File: config.mk
export PLATFORM = ihp-sg13g2
export DESIGN_NAME = sum_entry_ctrl
export DESIGN_NICKNAME = d
export VERILOG_FILES = /design/src/rtl/sum_entry_ctrl.sv
export SDC_FILE = /design/constraint.sdc
export NUM_CORES = 1
export LEC_CHECK = 0
export ABC_AREA = 1
export BUFFER_PORTS_ARGS = -buffer_cell sg13g2_buf_4
export CAP_MARGIN = 10
export CORE_MARGIN = 20
export CORE_UTILIZATION = 35
export DETAILED_ROUTE_END_ITERATION = 12
export GPL_TIMING_DRIVEN = 0
export SLEW_MARGIN = 20
export SYNTH_ARGS = -nofsm -noshare
export SYNTH_HDL_FRONTEND = slang
export SYNTH_SLANG_ARGS = --single-unit
File: constraint.sdc
create_clock -name clk -period 1.3 [get_ports clk]
set_input_delay 0.065 -clock clk [delete_from_list [all_inputs] [get_ports clk]]
set_output_delay 0.065 -clock clk [all_outputs]
set_load 0.01 [all_outputs]
File: src/rtl/sum_entry_ctrl.sv
// Keypad entry controller for the two-operand adder: debounces keys, sequences
// digit loads, clear and compute. Optional SUM_AUTO_EQ_EN starts the sum on the last B digit.
module sum_entry_ctrl #(
  parameter int DEBOUNCE_CYCLES = 4,
  parameter int DIGITS          = 3
) (
  input  logic       clk,
  input  logic       rst,
  input  logic [3:0] sample,
  output logic       ld_en,
  output logic       ld_opnd,
  output logic [1:0] ld_pos,
  output logic [3:0] ld_digit,
  output logic       clr_en,
  output logic       sum_go,
  output logic [1:0] disp_sel,
  output logic       err,
  output logic [1:0] state_dbg
);

  localparam logic [7:0] DB    = 8'(DEBOUNCE_CYCLES);
  localparam logic [7:0] DB_M1 = 8'(DEBOUNCE_CYCLES - 1);
  localparam logic [2:0] DIG   = 3'(DIGITS);

  localparam logic [3:0] K_PLUS = 4'hA;
  localparam logic [3:0] K_EQ   = 4'hB;
  localparam logic [3:0] K_CLR  = 4'hC;
  localparam logic [3:0] K_BS   = 4'hD;
  localparam logic [3:0] K_NONE = 4'hF;

  typedef enum logic [1:0] {
    ENT_A = 2'd0,
    ENT_B = 2'd1,
    CALC  = 2'd2,
    SHOW  = 2'd3
  } state_t;

  // Debounce: hit pulses once per stable run of DEBOUNCE_CYCLES samples;
  // armed records that a release (0xF) was accepted since the last event.
  logic [3:0] s_q, s_prev, hit_code;
  logic [7:0] stab;
  logic       hit, armed;

  always_ff @(posedge clk or posedge rst) begin
    if (rst) begin
      s_q      <= K_NONE;
      s_prev   <= K_NONE;
      hit_code <= K_NONE;
      stab     <= 8'd0;
      hit      <= 1'b0;
      armed    <= 1'b0;
    end else begin
      s_q      <= sample;
      s_prev   <= s_q;
      hit_code <= s_q;
      if (s_q != s_prev) begin
        stab <= 8'd1;
        hit  <= (DB == 8'd1);
      end else begin
        if (stab != DB) stab <= stab + 8'd1;
        hit <= (stab == DB_M1);
      end
      if (hit) armed <= (hit_code == K_NONE);
    end
  end

  logic       key_ev;
  logic [3:0] key;
  logic       is_digit;

  assign key      = hit_code;
  assign key_ev   = hit && armed && (hit_code != K_NONE);
  assign is_digit = (key <= 4'd9);

  // Entry FSM: state, digit count and every output are registered together.
  state_t     state, state_n;
  logic [2:0] cnt, cnt_n;
  logic       ld_en_n, ld_opnd_n, clr_n, go_n, err_n;
  logic [1:0] ld_pos_n, disp_n;
  logic [3:0] ld_digit_n;

  always_ff @(posedge clk or posedge rst) begin
    if (rst) begin
      state    <= ENT_A;
      cnt      <= 3'd0;
      ld_en    <= 1'b0;
      ld_opnd  <= 1'b0;
      ld_pos   <= 2'd0;
      ld_digit <= 4'd0;
      clr_en   <= 1'b0;
      sum_go   <= 1'b0;
      disp_sel <= 2'd0;
      err      <= 1'b0;
    end else begin
      state    <= state_n;
      cnt      <= cnt_n;
      ld_en    <= ld_en_n;
      ld_opnd  <= ld_opnd_n;
      ld_pos   <= ld_pos_n;
      ld_digit <= ld_digit_n;
      clr_en   <= clr_n;
      sum_go   <= go_n;
      disp_sel <= disp_n;
      err      <= err_n;
    end
  end

  always_comb begin
    state_n    = state;
    cnt_n      = cnt;
    ld_en_n    = 1'b0;
    ld_opnd_n  = ld_opnd;
    ld_pos_n   = ld_pos;
    ld_digit_n = ld_digit;
    clr_n      = 1'b0;
    err_n      = 1'b0;
    case (state)
      ENT_A, ENT_B: begin
        if (key_ev) begin
          if (is_digit) begin
            if (cnt < DIG) begin
              ld_en_n    = 1'b1;
              ld_opnd_n  = (state == ENT_B);
              ld_pos_n   = cnt[1:0];
              ld_digit_n = key;
              cnt_n      = cnt + 3'd1;
            end else begin
              err_n = 1'b1;
            end
          end else begin
            case (key)
              K_PLUS: begin
                if (state == ENT_A && cnt == DIG) begin
                  state_n = ENT_B;
                  cnt_n   = 3'd0;
                end else begin
                  err_n = 1'b1;
                end
              end
              K_EQ: begin
                if (state == ENT_B && cnt == DIG) state_n = CALC;
                else err_n = 1'b1;
              end
              K_CLR: begin
                clr_n   = 1'b1;
                state_n = ENT_A;
                cnt_n   = 3'd0;
              end
              K_BS: begin
                if (cnt != 3'd0) begin
                  ld_en_n    = 1'b1;
                  ld_opnd_n  = (state == ENT_B);
                  ld_pos_n   = 2'(cnt - 3'd1);
                  ld_digit_n = 4'd0;
                  cnt_n      = cnt - 3'd1;
                end else begin
                  err_n = 1'b1;
                end
              end
              default: err_n = 1'b1;
            endcase
          end
        end
`ifdef SUM_AUTO_EQ_EN
        else if (state == ENT_B && cnt == DIG) begin
          state_n = CALC;
        end
`endif
      end
      CALC: state_n = SHOW;
      SHOW: begin
        if (key_ev) begin
          if (is_digit || key == K_CLR) begin
            clr_n   = 1'b1;
            state_n = ENT_A;
            cnt_n   = 3'd0;
          end else begin
            err_n = 1'b1;
          end
        end
      end
      default: state_n = ENT_A;
    endcase
    // CALC always lasts one cycle, so sum_go is a single-cycle strobe.
    go_n   = (state_n == CALC);
    disp_n = (state_n == ENT_A) ? 2'd0 : (state_n == ENT_B) ? 2'd1 : 2'd2;
  end

  assign state_dbg = state;

endmodule
==> impl_metrics.env <==
export IMPL_critical_path_top_delay_family="simple AND/OR/NAND/NOR gates"
export IMPL_hold_slack_ns=0.2157
export IMPL_cp_buffers_inverters=3
export IMPL_dieArea_um2=18070
export IMPL_fin_crit_sh_pct=92.65
export IMPL_track_usage_pct=4.017
export IMPL_grt_setup_unrepaired="no"
export IMPL_root_buffer="buf_4"
export IMPL_firstDrtPassIters=4
export IMPL_slew_headroom_pct=90.41
export IMPL_drv_slew=0
export IMPL_pre_cts_ws_ns=-0.1140
export IMPL_layout_drive_gt1_share_pct=18.58
export IMPL_die_x_um=134.4
export IMPL_worst_slack_ns=0.09557
export IMPL_crit_reg2reg_launch="hit_code[3]$_DFF_PP1_"
export IMPL_tritoncts="done"
export IMPL_place_area_um2=3462
export IMPL_path_common_cell="nor2_2"
export IMPL_grt_first_pass_wirelength_mm=7.869
export IMPL_cts_made_buffers=9
export IMPL_skew_ns=0.004046
export IMPL_grt_start_max_net_pins=9
export IMPL_irDropWorstVdd_uv=6668
export IMPL_hold_viol=0
export IMPL_cts_clk_slew_worst_paths_ns=0.04
export IMPL_hold_depth=0
export IMPL_antenna_left=0
export IMPL_max_cap_viol_count=0
export IMPL_rows=24
export IMPL_hold_class="reg2reg"
export IMPL_syn_nets=209
export IMPL_r2r_setup_slack_ns=0.1
export IMPL_cp_max_fo=8
export IMPL_ff_latch_area_um2=1720
export IMPL_dp_hpwl_mm=3.623
export IMPL_hp_start="s_q[3]$_DFF_PP1_"
export IMPL_min_to="hit_code[3]$_DFF_PP1_"
export IMPL_die_y_um=134.4
export IMPL_worst_setup_path_end_kind="flop"
export IMPL_fin_util_pct=43.69
export IMPL_num_io_pins=21
export IMPL_fill_cells=538
export IMPL_yosys_warnings=1
export IMPL_grt_pass1_vias=1417
export IMPL_gp_congestion=0.4715
export IMPL_cp_cell_sequence="nor2_2, nor2_2, inv_2, nor2b_2, nor3_2, and2_2, buf_8, buf_2, nand2_2, o21ai_1"
export IMPL_drc_errors=0
export IMPL_ys_ff_latch=35
export IMPL_diodes=0
export IMPL_cpMaxStageDelayCell="dfrbpq_2"
export IMPL_clk_latency_ns=0.23
export IMPL_p_leak_uw=0.3162
export IMPL_final_cell_area_um2=3729
export IMPL_synthToLayoutAreaGrowth_pct=19.48
export IMPL_io_buffers=20
export IMPL_htree_levels=3
export IMPL_cp_data_arrival_time_ns=1.30
export IMPL_worstPathRequired_ns=1.40
export IMPL_cp_start_kind="flop"
export IMPL_synth_seq_area_share_pct=54.94
export IMPL_syn_instance_count=203
export IMPL_cts_path_max_buffers=2
export IMPL_tapCellCount=0
export IMPL_max_freq_ghz=0.8303
export IMPL_period_needed_ns=1.204
export IMPL_worstRegToRegCells=10
export IMPL_gr_total_overflow=0
export IMPL_antenna_found_initial=0
export IMPL_yosys_cell_types_count=25
export IMPL_drv_fanout=0
export IMPL_wl_per_cell_um=18.96
export IMPL_syn_cell_area_um2=3121
export IMPL_viasPerCell=5.399
export IMPL_vias=1366
export IMPL_max_stage_delay_ns=0.22
export IMPL_start_util_pct=36.56
export IMPL_setup_tns_final_ns=0
export IMPL_status="finished, final reports clean"
export IMPL_criticalPathCategory="reg2reg"
export IMPL_nets=256
export IMPL_design_core_area_um2=8535
export IMPL_tightest_slew_ns=0.2406
export IMPL_avgSynthCellArea_um2=15.37
export IMPL_finalSetupViolations=0
export IMPL_p_per_area_nw_per_um2=562.9
export IMPL_drt_iter0_drc=72
export IMPL_clock_sinks=35
export IMPL_rr_endpoint="ld_pos[0]$_DFFE_PP0P_"
export IMPL_multi_input_area_um2=1194
export IMPL_totalWireLength_mm=4.796
-- worst max-delay path by stage --
| stage | start | endpoint | cells after the start |
|---|---|---|---|
| after CTS | hit_code[3]$_DFF_PP1_ | ld_pos[0]$_DFFE_PP0P_ | 9 |
| after detailed placement | hit_code[3]$_DFF_PP1_ | ld_pos[0]$_DFFE_PP0P_ | 9 |
| after global placement | hit_code[3]$_DFF_PP1_ | ld_pos[0]$_DFFE_PP0P_ | 8 |
| after global routing | hit_code[3]$_DFF_PP1_ | ld_opnd$_DFFE_PP0P_ | 10 |
| final | hit_code[3]$_DFF_PP1_ | ld_pos[0]$_DFFE_PP0P_ | 10 |
| after floorplan | hit_code[3]$_DFF_PP1_ | ld_opnd$_DFFE_PP0P_ | 8 |
-- power by group --
part / switching (uW) / internal, uW
Clock: 251 / 265
Sequential: 12.8 / 1470
Combinational: 55.8 / 42.0
Total: 319 / 1780
-- flip-flops by register name, summed over array words and instances (netlist names) --
name and count:
armed 1, clr_en 1, cnt 3, disp_sel 2, err 1, hit 1, hit_code 4, ld_digit 4
ld_en 1, ld_opnd 1, ld_pos 2, s_q 4, stab 8, state_dbg 1, sum_go 1
-- kinds of logic after synthesis --
kind of cell           count (synthesis)  share of synthesized area, %
AND/OR/NAND/NOR                      109                         29.83
flip-flops                            35                         54.94
buffers and inverters                 35                         6.802
AO/OA/AOI/OAI                         17                         5.173
XOR/XNOR                               7                         3.256
-- final cells by class --
| type | instances | area share [%] |
|---|---|---|
| multi-input combinational | 133 | 32.02 |
| inverter | 33 | 4.866 |
| timing repair buffer | 36 | 11.92 |
| clock buffer | 9 | 3.504 |
| sequential | 35 | 46.13 |
| clock inverter | 5 | 0.7299 |
| buffer | 2 | 0.8273 |
-- cell usage after synthesis --
cell	n	area share, %
a21oi_1	5	1.5
a221oi_1	1	0.47
a22oi_1	1	0.35
and2_2	1	0.35
and3_1	1	0.41
buf_1	1	0.23
buf_8	1	0.76
dfrbpq_1	35	55
inv_1	32	5.6
inv_2	1	0.23
nand2_1	41	9.5
nand2_2	3	1.0
nand2b_1	7	2.0
nand3_1	11	3.2
nand4_1	4	1.4
nor2_1	23	5.3
nor2_2	4	1.4
nor2b_1	1	0.29
nor2b_2	1	0.41
nor3_1	8	2.3
nor3_2	2	1.0
nor4_1	1	0.35
nor4_2	1	0.70
o21ai_1	10	2.9
xnor2_1	7	3.3
-- routing by layer --
metal	share of wire (%)	up-vias	global-route usage (%)	wire length, um
Metal1	-	764	-	-
Metal2	54	590	10.09	2566
Metal4	1.4	0	0.07966	68
Metal3	45	12	6.369	2161
Metal5	0	-	0	0
-- metrics by stage --
step / std cells / total power (uW)
after detailed placement: 230 / 1587
after global placement: 223 / 1582
after floorplan: 203 / 1556
after CTS: 251 / 2109
after global routing: 253 / 2166
final: 253 / 2099
-- layout by cell type, fill, tap and decap left out, drive strengths merged --
cell type / count
o21ai: 10
nand2: 44
dlygate4sd3: 4
a22oi: 1
nand4: 4
nand3: 11
nor2b: 2
and3: 1
a221oi: 1
nand2b: 7
nor2: 27
and2: 1
nor4: 2
dfrbpq: 35
buf: 43
a21oi: 5
xnor2: 7
inv: 38
nor3: 10
-- repair_timing --
item                                    in CTS  in global routing
pin swaps                                    1                  3
hold buffers                                 4                  0
gates cloned                                 0                  0
resized for setup                            1                  3
setup buffers                                3                  2
endpoints found under the hold margin        4                  0
endpoints found under the setup margin       6                  6
No activity file was read; power rests on OpenSTA's default activity.
